This run uses the ASAP7 PDK with modified .lib files. The gates' delay, capacitance and power values were changed, so the results differ from those of the original ASAP7. The other PDK files (.lef, .gds, wire RC) are unchanged.

[config.mk]
export PLATFORM = asap7
export DESIGN_NAME = load_store_unit_flat
export DESIGN_NICKNAME = d
export VERILOG_FILES = /design/src/rtl/lsu_pkg.sv /design/src/rtl/lsu_if.sv /design/src/rtl/lsu_align.sv /design/src/rtl/load_store_unit.sv /design/src/flat_wrapper.sv
export SDC_FILE = /design/constraint.sdc
export NUM_CORES = 1
export LEC_CHECK = 0
export ABC_AREA = 1
export BUFFER_PORTS_ARGS = -buffer_cell BUFx2_ASAP7_75t_R
export CAP_MARGIN = 20
export CORE_UTILIZATION = 50
export CORNER = TC
export CTS_CLUSTER_DIAMETER = 30
export CTS_CLUSTER_SIZE = 25
export DETAILED_ROUTE_END_ITERATION = 8
export HOLD_SLACK_MARGIN = 8.0
export PLACE_DENSITY = 0.75
export RECOVER_POWER = 100
export SLEW_MARGIN = 20
export SYNTH_ARGS = -nofsm -noshare
export SYNTH_HDL_FRONTEND = slang
export SYNTH_SLANG_ARGS = --single-unit
export TC_NLDM_LIB_FILES = /design/modified/asap7sc7p5t_AO_RVT_TT_nldm_211120.lib /design/modified/asap7sc7p5t_INVBUF_RVT_TT_nldm_220122.lib /design/modified/asap7sc7p5t_OA_RVT_TT_nldm_211120.lib /design/modified/asap7sc7p5t_SIMPLE_RVT_TT_nldm_211120.lib /design/modified/asap7sc7p5t_SEQ_RVT_TT_nldm_220123.lib
[constraint.sdc]
# times in ps, capacitances in fF
create_clock -name clk -period 615 [get_ports clk]
set_clock_uncertainty 15 [all_clocks]
set_input_delay 61.5 -clock clk [delete_from_list [all_inputs] [get_ports clk]]
set_output_delay 61.5 -clock clk [all_outputs]
set_load 1 [all_outputs]
[src/rtl/lsu_pkg.sv]
// Shared types and constants for the load/store unit: FSM states, funct3 encodings,
// access-size decode and alignment helpers.
package lsu_pkg;

  localparam int unsigned TIMEOUT_CYCLES_DEF = 16;

  localparam logic [2:0] F3_B  = 3'b000;
  localparam logic [2:0] F3_H  = 3'b001;
  localparam logic [2:0] F3_W  = 3'b010;
  localparam logic [2:0] F3_BU = 3'b100;
  localparam logic [2:0] F3_HU = 3'b101;

  typedef enum logic [1:0] {
    IDLE = 2'd0,
    REQ  = 2'd1,
    RESP = 2'd2
  } lsu_state_e;

  typedef enum logic [1:0] {
    SZ_BYTE = 2'd0,
    SZ_HALF = 2'd1,
    SZ_WORD = 2'd2
  } lsu_size_e;

  // Encodings 011, 110 and 111 fall through to word.
  function automatic lsu_size_e access_size(input logic [2:0] f3);
    case (f3[1:0])
      2'b00:   return SZ_BYTE;
      2'b01:   return SZ_HALF;
      default: return SZ_WORD;
    endcase
  endfunction

  function automatic logic is_misaligned(input lsu_size_e sz, input logic [1:0] off);
    case (sz)
      SZ_HALF: return off[0];
      SZ_WORD: return off != 2'b00;
      default: return 1'b0;
    endcase
  endfunction

  function automatic logic [1:0] align_off(input lsu_size_e sz, input logic [1:0] off);
    case (sz)
      SZ_HALF: return {off[1], 1'b0};
      SZ_WORD: return 2'b00;
      default: return off;
    endcase
  endfunction

endpackage

[src/rtl/lsu_if.sv]
// Execute-stage request, data-memory and writeback signals of the load/store unit.
interface lsu_if #(
  parameter int unsigned Data_Width = 32
);
  logic                  req_valid;
  logic                  req_ready;
  logic [Data_Width-1:0] alu_addr;
  logic [Data_Width-1:0] store_data;
  logic [2:0]            funct3;
  logic                  is_store;
  logic [4:0]            rd_in;
  logic                  mem_req;
  logic                  mem_we;
  logic [Data_Width-1:0] mem_addr;
  logic [3:0]            mem_be;
  logic [Data_Width-1:0] mem_wdata;
  logic                  mem_ack;
  logic [Data_Width-1:0] mem_rdata;
  logic                  wb_valid;
  logic [4:0]            wb_rd;
  logic [Data_Width-1:0] wb_data;
  logic                  misalign;
  logic                  bus_err;

  modport slave (
    input  req_valid, alu_addr, store_data, funct3, is_store, rd_in, mem_ack, mem_rdata,
    output req_ready, mem_req, mem_we, mem_addr, mem_be, mem_wdata,
           wb_valid, wb_rd, wb_data, misalign, bus_err
  );

  modport master (
    output req_valid, alu_addr, store_data, funct3, is_store, rd_in, mem_ack, mem_rdata,
    input  req_ready, mem_req, mem_we, mem_addr, mem_be, mem_wdata,
           wb_valid, wb_rd, wb_data, misalign, bus_err
  );
endinterface

[src/rtl/lsu_align.sv]
// Combinational lane logic: store byte-enables and data replication, load extract
// and sign/zero extension.
module lsu_align
  import lsu_pkg::*;
#(
  parameter int unsigned Data_Width = 32
) (
  input  logic [1:0]            st_off,
  input  logic [2:0]            st_funct3,
  input  logic [Data_Width-1:0] st_data,
  output logic [3:0]            st_be,
  output logic [Data_Width-1:0] st_wdata,
  input  logic [1:0]            ld_off,
  input  logic [2:0]            ld_funct3,
  input  logic [Data_Width-1:0] ld_rdata,
  output logic [Data_Width-1:0] ld_data
);

  lsu_size_e             st_size;
  lsu_size_e             ld_size;
  logic                  ld_signed;
  logic [Data_Width-1:0] shifted;

  assign st_size   = access_size(st_funct3);
  assign ld_size   = access_size(ld_funct3);
  assign ld_signed = ~ld_funct3[2];
  assign shifted   = ld_rdata >> {ld_off, 3'b000};

  always_comb begin
    st_be    = 4'b1111;
    st_wdata = st_data;
    case (st_size)
      SZ_BYTE: begin
        st_be    = 4'b0001 << st_off;
        st_wdata = {(Data_Width/8){st_data[7:0]}};
      end
      SZ_HALF: begin
        st_be    = st_off[1] ? 4'b1100 : 4'b0011;
        st_wdata = {(Data_Width/16){st_data[15:0]}};
      end
      default: ;
    endcase
  end

  always_comb begin
    ld_data = shifted;
    case (ld_size)
      SZ_BYTE: ld_data = {{(Data_Width-8){ld_signed & shifted[7]}}, shifted[7:0]};
      SZ_HALF: ld_data = {{(Data_Width-16){ld_signed & shifted[15]}}, shifted[15:0]};
      default: ;
    endcase
  end

endmodule

[src/rtl/load_store_unit.sv]
// Single-outstanding load/store unit with ack timeout. Define LSU_MISALIGN_CHECK_EN to
// reject misaligned half/word accesses with a misalign pulse instead of aligning them down.
module load_store_unit
  import lsu_pkg::*;
#(
  parameter int unsigned Data_Width     = 32,
  parameter int unsigned TIMEOUT_CYCLES = TIMEOUT_CYCLES_DEF
) (
  input logic  clk,
  input logic  rst_n,
  lsu_if.slave bus
);

  localparam int unsigned CntW = $clog2(TIMEOUT_CYCLES + 1);

  lsu_state_e  state, state_next;
  logic [CntW-1:0] cnt, cnt_next;
  logic        go_req, finish_load, timeout, misalign_next;
  logic        bad_c;
  lsu_size_e   in_size;
  logic [1:0]  eff_off;

  logic [1:0]  off_q;
  logic [2:0]  funct3_q;
  logic        is_store_q;
  logic [4:0]  rd_q;

  logic [3:0]            st_be;
  logic [Data_Width-1:0] st_wdata;
  logic [Data_Width-1:0] ld_data;

  assign in_size = access_size(bus.funct3);

`ifdef LSU_MISALIGN_CHECK_EN
  assign bad_c   = is_misaligned(in_size, bus.alu_addr[1:0]);
  assign eff_off = bus.alu_addr[1:0];
`else
  assign bad_c   = 1'b0;
  assign eff_off = align_off(in_size, bus.alu_addr[1:0]);
`endif

  lsu_align #(.Data_Width(Data_Width)) u_align (
    .st_off    (eff_off),
    .st_funct3 (bus.funct3),
    .st_data   (bus.store_data),
    .st_be     (st_be),
    .st_wdata  (st_wdata),
    .ld_off    (off_q),
    .ld_funct3 (funct3_q),
    .ld_rdata  (bus.mem_rdata),
    .ld_data   (ld_data)
  );

  // State and timeout counter register
  always_ff @(posedge clk or negedge rst_n) begin
    if (!rst_n) begin
      state <= IDLE;
      cnt   <= '0;
    end else begin
      state <= state_next;
      cnt   <= cnt_next;
    end
  end

  // Next state; ack is checked before the timeout so a terminal-count ack completes normally
  always_comb begin
    state_next    = state;
    cnt_next      = cnt;
    go_req        = 1'b0;
    finish_load   = 1'b0;
    timeout       = 1'b0;
    misalign_next = 1'b0;
    case (state)
      IDLE: begin
        if (bus.req_valid) begin
          if (bad_c) begin
            misalign_next = 1'b1;
          end else begin
            state_next = REQ;
            cnt_next   = '0;
            go_req     = 1'b1;
          end
        end
      end
      REQ: begin
        if (bus.mem_ack) begin
          state_next  = is_store_q ? IDLE : RESP;
          finish_load = ~is_store_q;
          cnt_next    = '0;
        end else if (cnt == CntW'(TIMEOUT_CYCLES - 1)) begin
          state_next = IDLE;
          timeout    = 1'b1;
          cnt_next   = '0;
        end else begin
          cnt_next = cnt + CntW'(1);
        end
      end
      RESP:    state_next = IDLE;
      default: state_next = IDLE;
    endcase
  end

  // Captured request, memory-side and writeback registers
  always_ff @(posedge clk or negedge rst_n) begin
    if (!rst_n) begin
      off_q         <= '0;
      funct3_q      <= '0;
      is_store_q    <= 1'b0;
      rd_q          <= '0;
      bus.req_ready <= 1'b1;
      bus.mem_req   <= 1'b0;
      bus.mem_we    <= 1'b0;
      bus.mem_addr  <= '0;
      bus.mem_be    <= '0;
      bus.mem_wdata <= '0;
      bus.wb_valid  <= 1'b0;
      bus.wb_rd     <= '0;
      bus.wb_data   <= '0;
      bus.misalign  <= 1'b0;
      bus.bus_err   <= 1'b0;
    end else begin
      bus.req_ready <= (state_next == IDLE);
      bus.mem_req   <= (state_next == REQ);
      bus.mem_we    <= (state_next == REQ) && (go_req ? bus.is_store : is_store_q);
      bus.misalign  <= misalign_next;
      bus.bus_err   <= timeout;
      bus.wb_valid  <= finish_load;
      if (go_req) begin
        off_q         <= eff_off;
        funct3_q      <= bus.funct3;
        is_store_q    <= bus.is_store;
        rd_q          <= bus.rd_in;
        bus.mem_addr  <= {bus.alu_addr[Data_Width-1:2], 2'b00};
        bus.mem_be    <= bus.is_store ? st_be : 4'b1111;
        bus.mem_wdata <= bus.is_store ? st_wdata : '0;
      end
      if (finish_load) begin
        bus.wb_data <= ld_data;
        bus.wb_rd   <= rd_q;
      end
    end
  end

endmodule

[src/flat_wrapper.sv]
// flat-port wrapper written by rule: the top's interface ports become plain ports
module load_store_unit_flat import lsu_pkg::*;
#(
  parameter int unsigned Data_Width     = 32,
  parameter int unsigned TIMEOUT_CYCLES = TIMEOUT_CYCLES_DEF
)
  (clk, rst_n, bus_req_valid, bus_alu_addr, bus_store_data, bus_funct3, bus_is_store, bus_rd_in, bus_mem_ack, bus_mem_rdata, bus_req_ready, bus_mem_req, bus_mem_we, bus_mem_addr, bus_mem_be, bus_mem_wdata, bus_wb_valid, bus_wb_rd, bus_wb_data, bus_misalign, bus_bus_err);
  lsu_if #(.Data_Width(Data_Width)) bus_i ();
  input logic clk;
  input logic rst_n;
  input wire logic [$bits(bus_i.req_valid)-1:0] bus_req_valid;
  input wire logic [$bits(bus_i.alu_addr)-1:0] bus_alu_addr;
  input wire logic [$bits(bus_i.store_data)-1:0] bus_store_data;
  input wire logic [$bits(bus_i.funct3)-1:0] bus_funct3;
  input wire logic [$bits(bus_i.is_store)-1:0] bus_is_store;
  input wire logic [$bits(bus_i.rd_in)-1:0] bus_rd_in;
  input wire logic [$bits(bus_i.mem_ack)-1:0] bus_mem_ack;
  input wire logic [$bits(bus_i.mem_rdata)-1:0] bus_mem_rdata;
  output wire logic [$bits(bus_i.req_ready)-1:0] bus_req_ready;
  output wire logic [$bits(bus_i.mem_req)-1:0] bus_mem_req;
  output wire logic [$bits(bus_i.mem_we)-1:0] bus_mem_we;
  output wire logic [$bits(bus_i.mem_addr)-1:0] bus_mem_addr;
  output wire logic [$bits(bus_i.mem_be)-1:0] bus_mem_be;
  output wire logic [$bits(bus_i.mem_wdata)-1:0] bus_mem_wdata;
  output wire logic [$bits(bus_i.wb_valid)-1:0] bus_wb_valid;
  output wire logic [$bits(bus_i.wb_rd)-1:0] bus_wb_rd;
  output wire logic [$bits(bus_i.wb_data)-1:0] bus_wb_data;
  output wire logic [$bits(bus_i.misalign)-1:0] bus_misalign;
  output wire logic [$bits(bus_i.bus_err)-1:0] bus_bus_err;
  assign bus_i.req_valid = bus_req_valid;
  assign bus_i.alu_addr = bus_alu_addr;
  assign bus_i.store_data = bus_store_data;
  assign bus_i.funct3 = bus_funct3;
  assign bus_i.is_store = bus_is_store;
  assign bus_i.rd_in = bus_rd_in;
  assign bus_i.mem_ack = bus_mem_ack;
  assign bus_i.mem_rdata = bus_mem_rdata;
  assign bus_req_ready = bus_i.req_ready;
  assign bus_mem_req = bus_i.mem_req;
  assign bus_mem_we = bus_i.mem_we;
  assign bus_mem_addr = bus_i.mem_addr;
  assign bus_mem_be = bus_i.mem_be;
  assign bus_mem_wdata = bus_i.mem_wdata;
  assign bus_wb_valid = bus_i.wb_valid;
  assign bus_wb_rd = bus_i.wb_rd;
  assign bus_wb_data = bus_i.wb_data;
  assign bus_misalign = bus_i.misalign;
  assign bus_bus_err = bus_i.bus_err;
  load_store_unit #(.Data_Width(Data_Width), .TIMEOUT_CYCLES(TIMEOUT_CYCLES)) u_core (.clk(clk), .rst_n(rst_n), .bus(bus_i));
endmodule
[asap7_excerpts/config.mk]
# Some lines of asap7/config.mk
# A value set with ?= is a default, which the design's own settings replace.
export DONT_USE_CELLS          = *x1p*_ASAP7* *xp*_ASAP7*
export DONT_USE_CELLS          += SDF* ICG*
export IO_PLACER_H             ?= M4
export IO_PLACER_V             ?= M5
export PLACE_DENSITY ?= 0.60
export MIN_ROUTING_LAYER       ?= M2
export MIN_CLK_ROUTING_LAYER   ?= M4
export MAX_ROUTING_LAYER       ?= M7
[asap7_excerpts/tech.lef]
# Some lines of asap7/lef/asap7_tech_1x_201209.lef
LAYER M1
  TYPE ROUTING ;
  DIRECTION VERTICAL ;
  PITCH 0.036 ;
  WIDTH 0.018 ;
END M1
LAYER M2
  TYPE ROUTING ;
  DIRECTION HORIZONTAL ;
  WIDTH 0.018 ;
  PITCH 0.045 0.036 ;
END M2
LAYER M3
  TYPE ROUTING ;
  DIRECTION VERTICAL ;
  PITCH 0.036 ;
  WIDTH 0.018 ;
END M3
LAYER M4
  TYPE ROUTING ;
  DIRECTION HORIZONTAL ;
  PITCH 0.048 ;
  WIDTH 0.024 ;
END M4
LAYER M5
  TYPE ROUTING ;
  DIRECTION VERTICAL ;
  PITCH 0.048 ;
  WIDTH 0.024 ;
END M5
LAYER M6
  TYPE ROUTING ;
  DIRECTION HORIZONTAL ;
  PITCH 0.064 ;
  WIDTH 0.032 ;
END M6
LAYER M7
  TYPE ROUTING ;
  DIRECTION VERTICAL ;
  PITCH 0.064 ;
  WIDTH 0.032 ;
  TYPE ROUTING ;
  DIRECTION VERTICAL ;
END M7
# Some lines of asap7/lef/asap7sc7p5t_28_R_1x_220121a.lef
SITE asap7sc7p5t
  CLASS CORE ;
  SIZE 0.054 BY 0.270 ;
END asap7sc7p5t
[asap7_excerpts/setRC.tcl]
# Some lines of asap7/setRC.tcl
# kohm/um and fF/um, for estimates until the routed wires are extracted.
set_layer_rc -layer M2 -resistance 4.62311E-02 -capacitance 1.84542E-01
set_layer_rc -layer M3 -resistance 3.63251E-02 -capacitance 1.53955E-01
set_layer_rc -layer M4 -resistance 2.03083E-02 -capacitance 1.89434E-01
set_layer_rc -layer M5 -resistance 1.93005E-02 -capacitance 1.71593E-01
set_layer_rc -layer M6 -resistance 1.18619E-02 -capacitance 1.76146E-01
set_layer_rc -layer M7 -resistance 1.25311E-02 -capacitance 1.47030E-01
set_wire_rc -signal -resistance 3.23151E-02 -capacitance 1.73323E-01
set_wire_rc -clock -resistance 5.13971E-02 -capacitance 1.44549E-01
[asap7_excerpts/modified/cells.lib]
/* Modified .lib (not the original ASAP7 values) */
/* An excerpt, not the whole library; the values are the modified ones that the flow read. Cells:
   for some kinds of gate, the type with the most total area after synthesis of the first run. It
   also covers part of the worst setup path after synthesis of the first run. Some of that path's
   arcs have their delay table, with only the index points near the path's slews and loads. Further
   tables are examples, with their first few index points only. Units and nominal conditions, the
   same in each file, are given once. Everything else is left out. */
/* /design/modified/asap7sc7p5t_AO_RVT_TT_nldm_211120.lib (modified) */
library (asap7sc7p5t_AO_RVT_TT_nldm_211120) {
  delay_model : table_lookup;
  capacitive_load_unit (1,ff);
  leakage_power_unit : "1pW";
  time_unit : "1ps";
  voltage_unit : "1V";
  nom_voltage : 0.7;
  lu_table_template (delay_template_7x7_x1) {
    variable_1 : input_net_transition;
    variable_2 : total_output_net_capacitance;
  }
  cell (AO21x1_ASAP7_75t_R) {
    area : 0.08748;
    leakage_power () {
      value : 92.2131;
    }
    pin (Y) {
      direction : output;
      function : "(A1 * A2) + (B)";
      timing () {
        related_pin : "A1";
        timing_sense : positive_unate;
        timing_type : combinational;
        cell_rise (delay_template_7x7_x1) {
          index_1 ("5, 10");
          index_2 ("0.72, 1.44, 2.88");
          values ( \
            "23.8965, 28.5867, 37.1094", \
            "25.4843, 30.1723, 38.6872" \
          );
        }
      }
    }
    pin (A1) {
      direction : input;
      capacitance : 0.706152;
    }
    pin (A2) {
      direction : input;
      capacitance : 0.723925;
    }
    pin (B) {
      direction : input;
      capacitance : 0.724836;
    }
  }
}
/* /design/modified/asap7sc7p5t_INVBUF_RVT_TT_nldm_220122.lib (modified) */
library (asap7sc7p5t_INVBUF_RVT_TT_nldm_211120) {
  lu_table_template (delay_template_7x7_x1) {
    variable_1 : input_net_transition;
    variable_2 : total_output_net_capacitance;
  }
  power_lut_template (power_template_7x7_x1) {
    variable_1 : input_transition_time;
    variable_2 : total_output_net_capacitance;
  }
  cell (BUFx12f_ASAP7_75t_R) {
    area : 0.26244;
    pin (Y) {
      direction : output;
      function : "A";
      timing () {
        related_pin : "A";
        timing_sense : positive_unate;
        timing_type : combinational;
        cell_rise (delay_template_7x7_x1) {
          index_1 ("40, 80, 160");
          index_2 ("5.76, 11.52, 23.04");
          values ( \
            "26.8163, 29.6416, 34.5591", \
            "33.9756, 36.9186, 41.8733", \
            "43.4205, 46.6321, 51.8534" \
          );
        }
      }
    }
    pin (A) {
      direction : input;
      capacitance : 2.38974;
    }
  }
  cell (BUFx2_ASAP7_75t_R) {
    area : 0.0729;
    leakage_power () {
      value : 174.625;
    }
    pin (Y) {
      direction : output;
      function : "A";
    }
    pin (A) {
      direction : input;
      capacitance : 0.544965;
    }
  }
  cell (INVx1_ASAP7_75t_R) {
    area : 0.04374;
    leakage_power () {
      value : 38.8807;
    }
    pin (Y) {
      direction : output;
      function : "!A";
      internal_power () {
        related_pin : "A";
        rise_power (power_template_7x7_x1) {
          index_1 ("5, 10, 20");
          index_2 ("0.72, 1.44");
          values ( \
            "0.106987, 0.109786", \
            "0.102289, 0.104929", \
            "0.100641, 0.102311" \
          );
        }
      }
    }
    pin (A) {
      direction : input;
      capacitance : 0.582732;
    }
  }
  cell (INVx2_ASAP7_75t_R) {
    area : 0.05832;
    pin (Y) {
      direction : output;
      function : "!A";
      timing () {
        related_pin : "A";
        timing_sense : negative_unate;
        timing_type : combinational;
        cell_rise (delay_template_7x7_x1) {
          index_1 ("40, 80");
          index_2 ("1.44, 2.88");
          values ( \
            "13.9768, 18.8785", \
            "18.8234, 25.608" \
          );
        }
      }
    }
    pin (A) {
      direction : input;
      capacitance : 1.12124;
    }
  }
}
/* /design/modified/asap7sc7p5t_OA_RVT_TT_nldm_211120.lib (modified) */
library (asap7sc7p5t_OA_RVT_TT_nldm_211120) {
  lu_table_template (delay_template_7x7_x1) {
    variable_1 : input_net_transition;
    variable_2 : total_output_net_capacitance;
  }
  cell (OAI21x1_ASAP7_75t_R) {
    area : 0.11664;
    leakage_power () {
      value : 149.891;
    }
    pin (Y) {
      direction : output;
      function : "(!A1 * !A2) + (!B)";
      timing () {
        related_pin : "A1";
        timing_sense : negative_unate;
        timing_type : combinational;
        cell_rise (delay_template_7x7_x1) {
          index_1 ("5, 10, 20");
          index_2 ("0.72, 1.44, 2.88");
          values ( \
            "15.704, 20.0357, 28.6325", \
            "18.0099, 22.385, 31.0361", \
            "22.7927, 27.395, 36.0761" \
          );
        }
      }
    }
    pin (A1) {
      direction : input;
      capacitance : 1.01228;
    }
    pin (A2) {
      direction : input;
      capacitance : 0.866772;
    }
    pin (B) {
      direction : input;
      capacitance : 1.13813;
    }
  }
}
/* /design/modified/asap7sc7p5t_SIMPLE_RVT_TT_nldm_211120.lib (modified) */
library (asap7sc7p5t_SIMPLE_RVT_TT_nldm_211120) {
  lu_table_template (delay_template_7x7_x1) {
    variable_1 : input_net_transition;
    variable_2 : total_output_net_capacitance;
  }
  power_lut_template (power_template_7x7_x1) {
    variable_1 : input_transition_time;
    variable_2 : total_output_net_capacitance;
  }
  cell (AND2x2_ASAP7_75t_R) {
    area : 0.08748;
    leakage_power () {
      value : 149.786;
    }
    pin (Y) {
      direction : output;
      function : "(A * B)";
      timing () {
        related_pin : "A";
        timing_sense : positive_unate;
        timing_type : combinational;
        cell_rise (delay_template_7x7_x1) {
          index_1 ("5, 10");
          index_2 ("1.44, 2.88, 5.76");
          values ( \
            "23.3497, 27.6554, 35.1361", \
            "24.8052, 29.0979, 36.6074" \
          );
        }
      }
    }
    pin (A) {
      direction : input;
      capacitance : 0.560658;
    }
    pin (B) {
      direction : input;
      capacitance : 0.610534;
    }
  }
  cell (NAND2x1_ASAP7_75t_R) {
    area : 0.08748;
    leakage_power () {
      value : 135.941;
    }
    pin (Y) {
      direction : output;
      function : "(!A) + (!B)";
      timing () {
        related_pin : "A";
        timing_sense : negative_unate;
        timing_type : combinational;
        cell_rise (delay_template_7x7_x1) {
          index_1 ("5, 10");
          index_2 ("0.72, 1.44");
          values ( \
            "13.2827, 17.0769", \
            "15.4784, 19.3971" \
          );
        }
      }
    }
    pin (A) {
      direction : input;
      capacitance : 0.990183;
    }
    pin (B) {
      direction : input;
      capacitance : 0.990331;
    }
  }
  cell (NOR2x1_ASAP7_75t_R) {
    area : 0.08748;
    leakage_power () {
      value : 78.7803;
    }
    pin (Y) {
      direction : output;
      function : "(!A * !B)";
      internal_power () {
        related_pin : "B";
        rise_power (power_template_7x7_x1) {
          index_1 ("5, 10");
          index_2 ("0.72, 1.44");
          values ( \
            "0.28282, 0.288363", \
            "0.273854, 0.282383" \
          );
        }
      }
    }
    pin (A) {
      direction : input;
      capacitance : 1.05143;
    }
    pin (B) {
      direction : input;
      capacitance : 1.06804;
    }
  }
  cell (NOR2x2_ASAP7_75t_R) {
    area : 0.1458;
    pin (Y) {
      direction : output;
      function : "(!A * !B)";
      timing () {
        related_pin : "A";
        timing_sense : negative_unate;
        timing_type : combinational;
        cell_rise (delay_template_7x7_x1) {
          index_1 ("10, 20");
          index_2 ("2.88, 5.76");
          values ( \
            "14.5333, 20.5345", \
            "17.3867, 23.4334" \
          );
        }
        cell_fall (delay_template_7x7_x1) {
          index_1 ("10, 20, 40");
          index_2 ("1.44, 2.88");
          values ( \
            "10.9701, 13.5512", \
            "14.2658, 17.2473", \
            "18.9557, 23.0058" \
          );
        }
      }
      timing () {
        related_pin : "B";
        timing_sense : negative_unate;
        timing_type : combinational;
        cell_rise (delay_template_7x7_x1) {
          index_1 ("10, 20");
          index_2 ("2.88, 5.76, 11.52");
          values ( \
            "13.5171, 19.5821, 31.4273", \
            "16.8105, 22.8771, 34.8153" \
          );
        }
      }
    }
    pin (A) {
      direction : input;
      capacitance : 2.02733;
    }
    pin (B) {
      direction : input;
      capacitance : 2.15337;
    }
  }
  cell (OR3x1_ASAP7_75t_R) {
    area : 0.08748;
    leakage_power () {
      value : 79.0292;
    }
    pin (Y) {
      direction : output;
      function : "(A) + (B) + (C)";
      timing () {
        related_pin : "A";
        timing_sense : positive_unate;
        timing_type : combinational;
        cell_rise (delay_template_7x7_x1) {
          index_1 ("5, 10, 20");
          index_2 ("0.72, 1.44");
          values ( \
            "12.6395, 15.5467", \
            "14.2314, 17.1332", \
            "16.9626, 19.8714" \
          );
        }
      }
    }
    pin (A) {
      direction : input;
      capacitance : 0.573764;
    }
    pin (B) {
      direction : input;
      capacitance : 0.53647;
    }
    pin (C) {
      direction : input;
      capacitance : 0.536748;
    }
  }
  cell (TIEHIx1_ASAP7_75t_R) {
    area : 0.04374;
    leakage_power () {
      value : 0.876833;
    }
    pin (H) {
      direction : output;
      function : "1";
    }
  }
  cell (XNOR2x2_ASAP7_75t_R) {
    area : 0.16038;
    leakage_power () {
      value : 224.71;
    }
    pin (Y) {
      direction : output;
      function : "(A * B) + (!A * !B)";
      timing () {
        related_pin : "A";
        timing_sense : positive_unate;
        timing_type : combinational;
        when : "B";
        cell_rise (delay_template_7x7_x1) {
          index_1 ("5, 10, 20");
          index_2 ("1.44, 2.88");
          values ( \
            "27.4832, 32.1214", \
            "28.9323, 33.5699", \
            "31.7538, 36.376" \
          );
        }
      }
    }
    pin (A) {
      direction : input;
      capacitance : 1.04074;
    }
    pin (B) {
      direction : input;
      capacitance : 1.00617;
    }
  }
}
/* /design/modified/asap7sc7p5t_SEQ_RVT_TT_nldm_220123.lib (modified) */
library (asap7sc7p5t_SEQ_RVT_TT_nldm_220123) {
  lu_table_template (delay_template_7x7) {
    variable_1 : input_net_transition;
    variable_2 : total_output_net_capacitance;
  }
  power_lut_template (passive_power_template_7x1) {
    variable_1 : input_transition_time;
  }
  cell (DFFASRHQNx1_ASAP7_75t_R) {
    area : 0.37908;
    leakage_power () {
      value : 248.157;
    }
    pin (QN) {
      direction : output;
      function : "IQN";
      timing () {
        related_pin : "CLK";
        timing_sense : non_unate;
        timing_type : rising_edge;
        cell_fall (delay_template_7x7) {
          index_1 ("5, 10");
          index_2 ("2.88, 5.76, 11.52");
          values ( \
            "101.496, 121.774, 154.413", \
            "104.108, 124.385, 157.031" \
          );
        }
      }
    }
    pin (CLK) {
      direction : input;
      capacitance : 0.518447;
      internal_power () {
        when : "(!D * !RESETN * !SETN * !QN)";
        rise_power (passive_power_template_7x1) {
          index_1 ("5, 10");
          values ( \
            "0.242983, 0.240338" \
          );
        }
      }
    }
    pin (D) {
      direction : input;
      capacitance : 0.62908;
    }
    pin (RESETN) {
      direction : input;
      capacitance : 0.828565;
    }
    pin (SETN) {
      direction : input;
      capacitance : 1.20898;
    }
    ff (IQN,IQNN) {
      clear : "!SETN";
      clocked_on : "CLK";
      next_state : "!D";
      preset : "!RESETN";
    }
  }
}
Results with the modified .lib:
== The excerpt's cells in the synthesized netlist of the first run ==
{| class="wikitable"
|+ Instances and area
! cell type !! number !! area (um^2)
|-
| DFFASRHQNx1 || 124 || 47.006
|-
| NOR2x1 || 152 || 13.297
|-
| INVx1 || 135 || 5.905
|-
| AO21x1 || 63 || 5.511
|-
| NAND2x1 || 35 || 3.062
|-
| OAI21x1 || 24 || 2.799
|-
| AND2x2 || 31 || 2.712
|-
| BUFx2 || 24 || 1.750
|-
| OR3x1 || 17 || 1.487
|-
| NOR2x2 || 6 || 0.875
|-
| BUFx12f || 1 || 0.262
|-
| XNOR2x2 || 1 || 0.160
|-
| INVx2 || 2 || 0.117
|-
| TIEHIx1 || 1 || 0.044
|-
| types not in the excerpt (15) || 117 || 14.915
|-
| all cells || 733 || 99.902
|}

== Worst setup path after synthesis of the first run, arc by arc ==
Ideal clock, no wire load.

* Kind: register to register
* Clock arrival at the launching flip-flop: 0.0 ps

{| class="wikitable"
|+ Arc by arc
! cell type !! timing arc !! edge in and out !! input slew (ps) !! fanout !! output load (fF) !! cell delay (ps) !! arrival at the output (ps)
|-
| DFFASRHQNx1 || CLK->QN || rise->fall || 0.0 || 3 || 3.30 || 101.8 || 101.8
|-
| INVx2 || A->Y || fall->rise || 61.7 || 2 || 2.29 || 20.1 || 122.0
|-
| BUFx6f || A->Y || rise->rise || 23.2 || 10 || 7.36 || 25.8 || 147.8
|-
| NOR2x1 || B->Y || rise->fall || 16.4 || 1 || 2.03 || 16.5 || 164.2
|-
| NOR2x2 || A->Y || fall->rise || 19.6 || 2 || 4.58 || 20.8 || 185.1
|-
| NOR2x2 || A->Y || rise->fall || 31.1 || 1 || 2.15 || 18.6 || 203.7
|-
| NOR2x2 || B->Y || fall->rise || 18.6 || 7 || 10.68 || 32.6 || 236.3
|-
| BUFx12f || A->Y || rise->rise || 53.5 || 10 || 13.82 || 33.1 || 269.4
|-
| NOR3x1 || A->Y || rise->fall || 18.3 || 1 || 1.07 || 14.7 || 284.1
|-
| NOR2x1 || B->Y || fall->rise || 23.8 || 1 || 0.63 || 13.1 || 297.2
|}

* Data arrival time: 297.2 ps
* Required time: 563.6 ps
* Path slack: 266.5 ps

Results with the modified .lib:
==> flow_metrics.env, run 1 <==
export IMPL_status="complete, but fails checks"
export IMPL_failed_checks="max-slew violations"
export IMPL_ff2ff_path_depth=7
export IMPL_cp_startpoint="u_core.bus.wb_valid"
export IMPL_switching_share=0.406
export IMPL_dp_hpwl_microns=1610
export IMPL_maxSlewViolCount=149
export IMPL_syn_area_per_cell_sq_um=0.136
export IMPL_path_cells="NAND2x1 -> NOR2x2 -> INVx1 -> NOR3x2 -> NOR2x2 -> NOR2x1 -> NOR2x1"
export IMPL_final_cell_mix="BUFx2 (337), NOR2x1 (152), INVx1 (138), DFFASRHQNx1 (124), TIEHIx1 (124)"
export IMPL_grt_max_degree=81
export IMPL_ys_ff_latch=124
export IMPL_grt_usage=0.109
export IMPL_hp_class="input port to register"
export IMPL_dr_pass1_iters=4
export IMPL_utilization=0.689
export IMPL_grt_pass1_wl_microns=3700
export IMPL_slew_limit_headroom=-0.358
export IMPL_tightestPinTransition_ps=435
export IMPL_synth_area_sq_um=99.9
export IMPL_powerDensity_nw_per_um2=9450
export IMPL_crit_family="simple AND/OR/NAND/NOR gates"
export IMPL_place_congestion=0.567
export IMPL_vias=7783
export IMPL_synthCells=733
export IMPL_yosysSeqAreaShare=0.471
export IMPL_numCtsBuffers=17
export IMPL_cts_root_buffer="BUFx4"
export IMPL_cp_required_ps=661
export IMPL_p_switching_mw=0.523
export IMPL_leakage_nw=91.2
export IMPL_r2r_end="u_core.bus.wb_data[14]"
export IMPL_die_y_microns=16.1
export IMPL_cp_depth=7
export IMPL_placementRows=52
export IMPL_maxCapViolCount=0
export IMPL_yosysUniqueCellTypes=29
export IMPL_fin_crit_sh=0.825
export IMPL_clk_path_buf_depth=2
export IMPL_crit_slowest_cell="INVx1"
export IMPL_insertion_delay_ps=91
export IMPL_setup_viol=0
export IMPL_vias_per_cell=6.01
export IMPL_drt_initial_drc_count=185
export IMPL_cp_arrival_ps=554
export IMPL_die_area_sq_um=260
export IMPL_reg2reg_from="u_core.bus.wb_valid"
export IMPL_yosysWarnings=1
export IMPL_p_int_mw=0.766
export IMPL_finalNetCount=1286
export IMPL_htreeDepth=4
export IMPL_max_freq_mhz=1970
export IMPL_r2r_slack_ps=107
export IMPL_overflow=0
export IMPL_p_clk_frac=0.208
export IMPL_cp_max_fo=27
export IMPL_multi_input_area_sq_um=43.1
export IMPL_worstSetupEndpoint="u_core.bus.wb_data[14]"
export IMPL_hold_violations=0
export IMPL_setup_tns_ps=0
export IMPL_cts_sinks=124
export IMPL_top_level_ports=220
export IMPL_seqCellArea_sq_um=47.0
export IMPL_wirelength_microns=2270
export IMPL_drc=0
export IMPL_path_clk_slew_ps=17
export IMPL_wire_per_inst_microns=1.76
export IMPL_path_buf_inv=1
export IMPL_critPathKind="register to register"
export IMPL_core_area_sq_um=198
export IMPL_startpoint_type="register"
export IMPL_crit_path_max_incr_delay_ps=127
export IMPL_port_buffers=216
export IMPL_layout_drive_gt1_share=0.362
export IMPL_die_w_microns=16.1
export IMPL_cts_tree="done"
export IMPL_final_common_cell="BUFx2"
export IMPL_seqPwrFrac=0.313
export IMPL_cp_end_kind="register"
export IMPL_area_delta_synth_final_pct=36.5
export IMPL_period_needed_ps=508
export IMPL_fill_cells=1042
export IMPL_grt_pass1_vias=7507
export IMPL_start_util=0.505
export IMPL_rsz0062_at_grt="false"
export IMPL_ir_drop_mv=3.65
export IMPL_p_comb_frac=0.479
export IMPL_postRouteAntennaNets=0
export IMPL_insertedDiodeCount=0
[cell type report]
cell class	instances	area share
sequential	124	0.345
multi-input combinational	428	0.316
timing repair buffer	340	0.182
inverter	139	0.0447
tie	127	0.0407
clock inverter	15	0.0249
clock buffer	17	0.0247
tap	104	0.0222
[cell usage after synthesis]
master / number / share of area
AOI211x1: 6 / 0.011
NAND2x1: 35 / 0.031
AO22x1: 17 / 0.022
TIEHIx1: 1 / 0.00044
AOI21x1: 2 / 0.0023
NOR3x2: 2 / 0.0058
OAI22x1: 16 / 0.023
TIELOx1: 1 / 0.00044
BUFx4f: 1 / 0.0012
DFFASRHQNx1: 124 / 0.47
NOR3x1: 16 / 0.026
AND3x1: 15 / 0.013
INVx2: 2 / 0.0012
OAI21x1: 24 / 0.028
AO21x1: 63 / 0.055
AOI22x1: 7 / 0.010
BUFx2: 24 / 0.018
NOR2x1: 152 / 0.13
INVx3: 2 / 0.0015
NAND2x2: 1 / 0.0015
BUFx12f: 1 / 0.0026
BUFx3: 11 / 0.0096
AND2x2: 31 / 0.027
XNOR2x2: 1 / 0.0016
BUFx6f: 3 / 0.0044
OR3x1: 17 / 0.015
OA21x2: 17 / 0.017
INVx1: 135 / 0.059
NOR2x2: 6 / 0.0088
[cells by family after synthesis]
group           Yosys count  share of synthesized area
simple gates            275                      0.261
buf+inv                 179                     0.0971
compound gates          152                      0.169
flops                   124                      0.471
other cells               2                   0.000876
xor+xnor                  1                    0.00161
[worst register-to-register path: stages (launching register included)]
cell         delay, ps
DFFASRHQNx1        109
NAND2x1             45
NOR2x2              17
INVx1              127
NOR3x2              77
NOR2x2              48
NOR2x1              27
NOR2x1              15
[power groups by stage]
| stage | Sequential, mW | Combinational, mW | Clock [mW] |
|---|---|---|---|
| 6_report | 0.404 | 0.618 | 0.268 |
| 5_1_grt | 0.410 | 0.651 | 0.278 |
| 4_1_cts | 0.403 | 0.614 | 0.271 |
| 3_5_place_dp | 0.408 | 0.597 | 0 |
| 3_3_place_gp | 0.407 | 0.594 | 0 |
| 2_1_floorplan | 0.398 | 0.450 | 0 |
[routing by layer]
| metal | up-vias | global-route usage | wire, microns |
|---|---|---|---|
| M1 | 3036 | - | - |
| M2 | 4075 | 0.243 | 815 |
| M3 | 523 | 0.213 | 1080 |
| M4 | 149 | 0.0408 | 254 |
| M5 | 0 | 0.0427 | 129 |
| M6 | 0 | 0 | 0 |
| M7 | - | 0 | 0 |
[worst min-delay path by stage]
stage / start / end / slack (ps) / depth (start not counted)
6_report: bus_mem_rdata[21] / u_core.bus.wb_data[13] / 11 / 5
5_1_grt: bus_mem_rdata[3] / u_core.bus.wb_data[3] / 8 / 4
4_1_cts: bus_mem_rdata[21] / u_core.bus.wb_data[13] / 8 / 5
3_5_place_dp: rst_n / u_core.bus.wb_data[17] / 67 / 1
3_3_place_gp: rst_n / u_core.bus.wb_data[11] / 66 / 1
2_1_floorplan: rst_n / u_core.bus.req_ready / 6 / 0
[through the flow]
| stage | hold slack, ps | power [mW] | instance area, sq um | instances | worst slack [ps] |
|---|---|---|---|---|---|
| 3_3_place_gp | 65.9 | 1.00 | 121 | 1144 | 186 |
| 3_5_place_dp | 66.6 | 1.00 | 121 | 1144 | 180 |
| 6_report | 10.8 | 1.29 | 136 | 1294 | 107 |
| 5_1_grt | 8.29 | 1.34 | 136 | 1294 | 82.3 |
| 4_1_cts | 8.18 | 1.29 | 137 | 1293 | 175 |
| 2_1_floorplan | 6.23 | 0.848 | 105 | 858 | 266 |
[flip-flops by register name (all words and copies together) (netlist names)]
register              cells
u_core.bus.mem_addr      30
u_core.funct3_q           3
u_core.bus.bus_err        1
u_core.bus.mem_we         1
u_core.off_q              2
u_core.bus.wb_rd          5
u_core.state              1
u_core.rd_q               5
u_core.is_store_q         1
u_core.bus.mem_be         4
u_core.bus.wb_data       32
u_core.bus.req_ready      1
u_core.bus.mem_wdata     32
u_core.cnt                5
u_core.bus.wb_valid       1
[what timing repair did]
| action | CTS | global route |
|---|---|---|
| hold buffers | 117 | 1 |
| setup buffers | 0 | 0 |
| endpoints found under the hold margin | 127 | 1 |
Note: power is estimated with default switching activity, not from simulation.
==> run 2: changes to the inputs <==
CORE_UTILIZATION = 49   (was 50)
PLACE_DENSITY = 0.76   (was 0.75)
clock period = 424 ps   (was 615 ps; I/O delays follow)
Results with the modified .lib:
==> flow_metrics.env, run 2 (synthesized netlist as in run 1, its figures left out) <==
export IMPL_hold_path_end="u_core.bus.mem_wdata[21]"
export IMPL_die_area_sq_um=265
export IMPL_slew_limit_headroom=0.129
export IMPL_leakage_nw=104
export IMPL_dp_hpwl_microns=1670
export IMPL_utilization=0.729
export IMPL_max_freq_mhz=2510
export IMPL_maxSlewViolCount=0
export IMPL_die_y_microns=16.3
export IMPL_critPathKind="register to register"
export IMPL_vias=8486
export IMPL_reg2reg_from="u_core.bus.wb_valid"
export IMPL_wirelength_microns=2510
export IMPL_htreeDepth=4
export IMPL_cts_tree="done"
export IMPL_hp_class="input port to register"
export IMPL_r2r_slack_ps=26
export IMPL_grt_max_degree=49
export IMPL_reg_top3="u_core.bus.mem_wdata (32), u_core.bus.wb_data (32), u_core.bus.mem_addr (30)"
export IMPL_cts_sinks=124
export IMPL_clk_path_buf_depth=2
export IMPL_grt_usage=0.117
export IMPL_layout_drive_gt1_share=0.424
export IMPL_setup_tns_ps=0
export IMPL_ir_drop_mv=4.44
export IMPL_port_buffers=216
export IMPL_cp_end_kind="register"
export IMPL_numCtsBuffers=17
export IMPL_r2r_end="u_core.bus.wb_data[14]"
export IMPL_final_cell_mix="BUFx2 (456), NOR2x1 (153), INVx1 (135), DFFASRHQNx1 (124), TIEHIx1 (124)"
export IMPL_top_level_ports=220
export IMPL_final_common_cell="BUFx2"
export IMPL_tightestPinTransition_ps=279
export IMPL_cp_required_ps=469
export IMPL_overflow=0
export IMPL_hold_path_depth=4
export IMPL_place_congestion=0.573
export IMPL_drc=0
export IMPL_insertedDiodeCount=0
export IMPL_setup_viol=0
export IMPL_dr_pass1_iters=4
export IMPL_cts_setup_buffers=0
export IMPL_post_route_cell_area_sq_um=145
export IMPL_finalNetCount=1414
export IMPL_drt_initial_drc_count=192
export IMPL_grt_pass1_vias=8307
export IMPL_die_w_microns=16.3
export IMPL_start_util=0.501
export IMPL_hold_violations=0
export IMPL_path_clk_slew_ps=18
export IMPL_hp_start="bus_store_data[5]"
export IMPL_period_needed_ps=398
export IMPL_placementRows=52
export IMPL_rsz0062_at_grt="false"
export IMPL_area_delta_synth_final_pct=45.6
export IMPL_postRouteAntennaNets=0
export IMPL_fin_crit_sh=0.938
export IMPL_fill_cells=1035
export IMPL_cp_max_fo=14
export IMPL_status="finished, final reports clean"
export IMPL_maxCapViolCount=0
export IMPL_powerDensity_nw_per_um2=13500
export IMPL_cts_root_buffer="BUFx4"
export IMPL_core_area_sq_um=199
export IMPL_ff2ff_path_depth=7
export IMPL_cp_arrival_ps=443
export IMPL_dpl_cell_area_sq_um=122
export IMPL_vias_per_cell=5.97
export IMPL_cp_startpoint="u_core.bus.wb_valid"
export IMPL_startpoint_type="register"
export IMPL_wire_per_inst_microns=1.77
export IMPL_grt_pass1_wl_microns=4000
export IMPL_insertion_delay_ps=91
run 2: cell types whose count changed in the layout (fill, tap and decap cells not counted), moves of 2 or more:
cell,before,now
BUFx2,337,456
BUFx6f,0,5
BUFx3,2,6
INVx3,0,4
INVx1,138,135
CKINVDCx6p67,3,1
run 2: critical path, cell delays in order, from the launching register on:
cell and delay (ps):
DFFASRHQNx1 109, NAND2x1 44, NOR2x2 23, INVx3 29, NOR3x1 33, NOR2x1 59
NOR2x1 34, NOR2x1 16
run 2: how the worst max path moves through the flow:
| stage | to | slack [ps] | cells after the start |
|---|---|---|---|
| 2_1_floorplan | u_core.bus.wb_data[21] | 75 | 9 |
| 3_3_place_gp | u_core.bus.wb_data[17] | 42 | 7 |
| 3_5_place_dp | u_core.bus.wb_data[30] | 34 | 7 |
| 4_1_cts | u_core.bus.wb_data[16] | 36 | 7 |
| 5_1_grt | u_core.bus.wb_data[23] | 13 | 6 |
| 6_report | u_core.bus.wb_data[14] | 26 | 7 |
run 2: metrics by stage:
stage	setup slack [ps]	instances	total power [mW]	hold slack, ps
6_report	26.1	1422	1.97	11.9
5_1_grt	13.4	1422	2.04	8.36
4_1_cts	36.2	1422	1.97	8.55
3_5_place_dp	33.6	1155	1.47	35.9
3_3_place_gp	42.3	1155	1.46	36.8
2_1_floorplan	75.5	858	1.23	-12.9
run 2: power breakdown:
group / switching, mW / internal [mW]
logic: 0.518 / 0.484
registers: 0.0882 / 0.495
clock network: 0.178 / 0.203
total: 0.784 / 1.18
run 2: repair_timing:
item | 4_1_cts | 5_1_grt
hold buffers | 235 | 0
hold endpoints to repair | 154 | 0
setup endpoints to repair | 0 | 0
run 2: routing by layer:
layer / part of all wire / vias up / wire length, microns / global-route usage
M1: - / 3293 / - / -
M2: 0.32 / 4429 / 811 / 0.243
M3: 0.51 / 612 / 1280 / 0.245
M4: 0.11 / 152 / 287 / 0.0460
M5: 0.052 / 0 / 131 / 0.0394
M6: 0 / 0 / 0 / 0
M7: 0 / - / 0 / 0
run 2: cell type report:
cell class              count  area, sq um  area share
flip-flops and latches    124         47.0       0.323
multi-input cells         428         42.9       0.295
repair buffers            468         34.6       0.238
inverters                 139         6.17      0.0424
tie cells                 127         5.55      0.0382
clock buffers              18         3.48      0.0240
well taps                 104         3.03      0.0209
clock inverters            14         2.73      0.0187
==> run 3: changes to the inputs <==
CORE_UTILIZATION = 50   (was 49)
PLACE_DENSITY = 0.74   (was 0.76)
SYNTH_HIERARCHICAL = 1   (was not set)
SYNTH_MINIMUM_KEEP_SIZE = 0   (was not set)
clock period = 390 ps   (was 424 ps; I/O delays follow)
Results with the modified .lib:
==> flow_metrics.env, run 3 <==
export IMPL_status="finished, final reports clean"
export IMPL_die_y_microns=16.6
export IMPL_vias=8954
export IMPL_ys_ff_latch=124
export IMPL_start_util=0.512
export IMPL_cts_tree="done"
export IMPL_cp_max_fo=49
export IMPL_powerDensity_nw_per_um2=14500
export IMPL_cts_root_buffer="BUFx4"
export IMPL_vias_per_cell=6.05
export IMPL_cp_arrival_ps=435
export IMPL_synth_xor_area_frac=0.00151
export IMPL_layout_drive_gt1_share=0.439
export IMPL_hold_slack_ps=10.9
export IMPL_htreeDepth=4
export IMPL_synth_comb_area_leader="simple AND/OR/NAND/NOR gates"
export IMPL_p_total_mw=2.21
export IMPL_slew_limit_headroom=0.258
export IMPL_synth_compound_area_frac=0.180
export IMPL_worstSetupEndpoint="u_core/bus.mem_addr[6]"
export IMPL_startpoint_type="register"
export IMPL_cp_startpoint="u_core/bus.wb_valid"
export IMPL_ys_flop_type="DFFASRHQNx1"
export IMPL_dp_cells=1212
export IMPL_grt_max_degree=50
export IMPL_yosysUniqueCellTypes=31
export IMPL_maxCapViolCount=0
export IMPL_seqCellArea_sq_um=47.0
export IMPL_yosys_area_top_type_share=0.442
export IMPL_yosysTopAreaCell="DFFASRHQNx1"
export IMPL_crit_family="buffers and inverters"
export IMPL_grt_usage=0.117
export IMPL_rsz0062_at_grt="true"
export IMPL_place_ws_ps=-7.24
export IMPL_dp_hpwl_microns=1740
export IMPL_reg_top3="u_core/bus.mem_wdata (32), u_core/bus.wb_data (32), u_core/bus.mem_addr (30)"
export IMPL_setup_viol=0
export IMPL_syn_area_per_cell_sq_um=0.133
export IMPL_r2r_end="u_core/bus.mem_addr[6]"
export IMPL_r2r_slack_ps=7
export IMPL_hp_class="input port to register"
export IMPL_die_w_microns=16.6
export IMPL_wl_m4_microns=286
export IMPL_crit_path_max_incr_delay_ps=84
export IMPL_synth_area_sq_um=106
export IMPL_yosys_area_share_simple=0.254
export IMPL_synth_area_leaders="DFFASRHQNx1 (44%), NOR2x1 (12%), AO21x1 (8.2%)"
export IMPL_top_level_ports=220
export IMPL_post_synth_top_count_cell="INVx1"
export IMPL_crit_slowest_cell="DFFASRHQNx1"
export IMPL_fin_ws_ps=6.73
export IMPL_path_buf_inv=3
export IMPL_multi_input_area_sq_um=46.2
export IMPL_final_cell_mix="BUFx2 (452), INVx1 (158), NOR2x1 (149), DFFASRHQNx1 (124), TIEHIx1 (124)"
export IMPL_period_needed_ps=383
export IMPL_async_flop_share=1.00
export IMPL_fill_cells=1009
export IMPL_insertion_delay_ps=92
export IMPL_fin_crit_sh=0.983
export IMPL_cp_required_ps=441
export IMPL_cts_sinks=124
export IMPL_hold_violations=0
export IMPL_hold_path_depth=5
export IMPL_max_freq_mhz=2610
export IMPL_wire_per_inst_microns=1.78
export IMPL_ir_drop_mv=4.81
export IMPL_postRouteAntennaNets=0
export IMPL_path_cells="BUFx2 -> NAND2x2 -> NOR2x1 -> BUFx10 -> NOR2x1 -> AO21x1 -> BUFx2"
export IMPL_final_cells=1479
export IMPL_wl_m3_microns=1350
export IMPL_final_common_cell="BUFx2"
export IMPL_grt_pass1_vias=8717
export IMPL_grt_pass1_wl_microns=4190
export IMPL_numCtsBuffers=17
export IMPL_drt_initial_drc_count=194
export IMPL_dr_pass1_iters=4
export IMPL_cp_depth=7
export IMPL_core_area_sq_um=208
export IMPL_area_delta_synth_final_pct=42.5
export IMPL_reg2reg_from="u_core/bus.wb_valid"
export IMPL_placementRows=53
export IMPL_wl_m2_microns=849
export IMPL_cp_end_kind="register"
export IMPL_clk_path_buf_depth=2
export IMPL_leakage_nw=113
export IMPL_setup_tns_ps=0
export IMPL_die_area_sq_um=275
export IMPL_yosysSeqAreaShare=0.442
export IMPL_maxSlewViolCount=0
export IMPL_synth_fa_ha_area_frac=0
export IMPL_port_buffers=216
export IMPL_ff2ff_path_depth=7
export IMPL_synthCells=798
export IMPL_place_congestion=0.597
export IMPL_drc=0
export IMPL_overflow=0
export IMPL_wirelength_microns=2630
export IMPL_critPathKind="register to register"
export IMPL_yosysWarnings=34
export IMPL_ys_top_cells_by_count="INVx1 (158), NOR2x1 (148), DFFASRHQNx1 (124)"
export IMPL_finalNetCount=1469
export IMPL_path_clk_slew_ps=21
export IMPL_insertedDiodeCount=0
export IMPL_tightestPinTransition_ps=237
## run 3: area by class of cell
class	count	share of cell area
clock buffer	17	0.0222
clock inverter	15	0.0237
inverter	162	0.0482
multi-input combinational	454	0.305
sequential	124	0.310
tap	106	0.0204
tie	127	0.0366
timing repair buffer	474	0.234
## run 3: timing repair
action                                  CTS  global route
setup buffers                             0             2
hold endpoints to repair                150            13
hold buffers                            223             8
resized for setup                         3             2
endpoints found under the setup margin   10            52
## run 3: how the worst min path moves through the flow
stage	from	end
floorplan	rst_n	u_core/bus.req_ready
global route	bus_alu_addr[11]	u_core/bus.mem_addr[11]
CTS	bus_store_data[3]	u_core/bus.mem_wdata[3]
detailed placement	rst_n	u_core/bus.mem_wdata[9]
global placement	rst_n	u_core/bus.mem_wdata[5]
finish	bus_alu_addr[12]	u_core/bus.mem_addr[12]
## run 3: worst register-to-register path: stages, from the launching register on
cell and delay, ps:
DFFASRHQNx1 84, BUFx2 38, NAND2x2 27, NOR2x1 43, BUFx10 55, NOR2x1 44, AO21x1 31, BUFx2 22
## run 3: metrics by stage
| step | cell area [sq um] | util |
|---|---|---|
| final | 152 | 0.730 |
| after global routing | 152 | 0.730 |
| after CTS | 151 | 0.726 |
| after detailed placement | 128 | 0.614 |
| after global placement | 128 | 0.614 |
| after floorplan | 112 | - |
## run 3: routing by layer
layer | up-vias | GRT usage | part of all wire
M3 | 671 | 0.246 | 0.51
M5 | 0 | 0.0470 | 0.054
M7 | - | 0 | 0
M2 | 4709 | 0.237 | 0.32
M6 | 0 | 0 | 0
M4 | 156 | 0.0394 | 0.11
M1 | 3418 | - | -
## run 3: cell families after synthesis
kind of cell | count (synthesis)
xor gates and xnor gates | 1
AOI/OAI and AO/OA | 192
buffers and inverters | 218
DFF | 124
and+or+nand+nor | 261
other | 2
## run 3: power by group
part / internal (mW) / leakage [nW] / total, mW / switching [mW]
Combinational: 0.567 / 87.1 / 1.14 / 0.569
Sequential: 0.518 / 17.6 / 0.641 / 0.124
Clock: 0.221 / 8.21 / 0.429 / 0.208
Total: 1.31 / 113 / 2.21 / 0.900
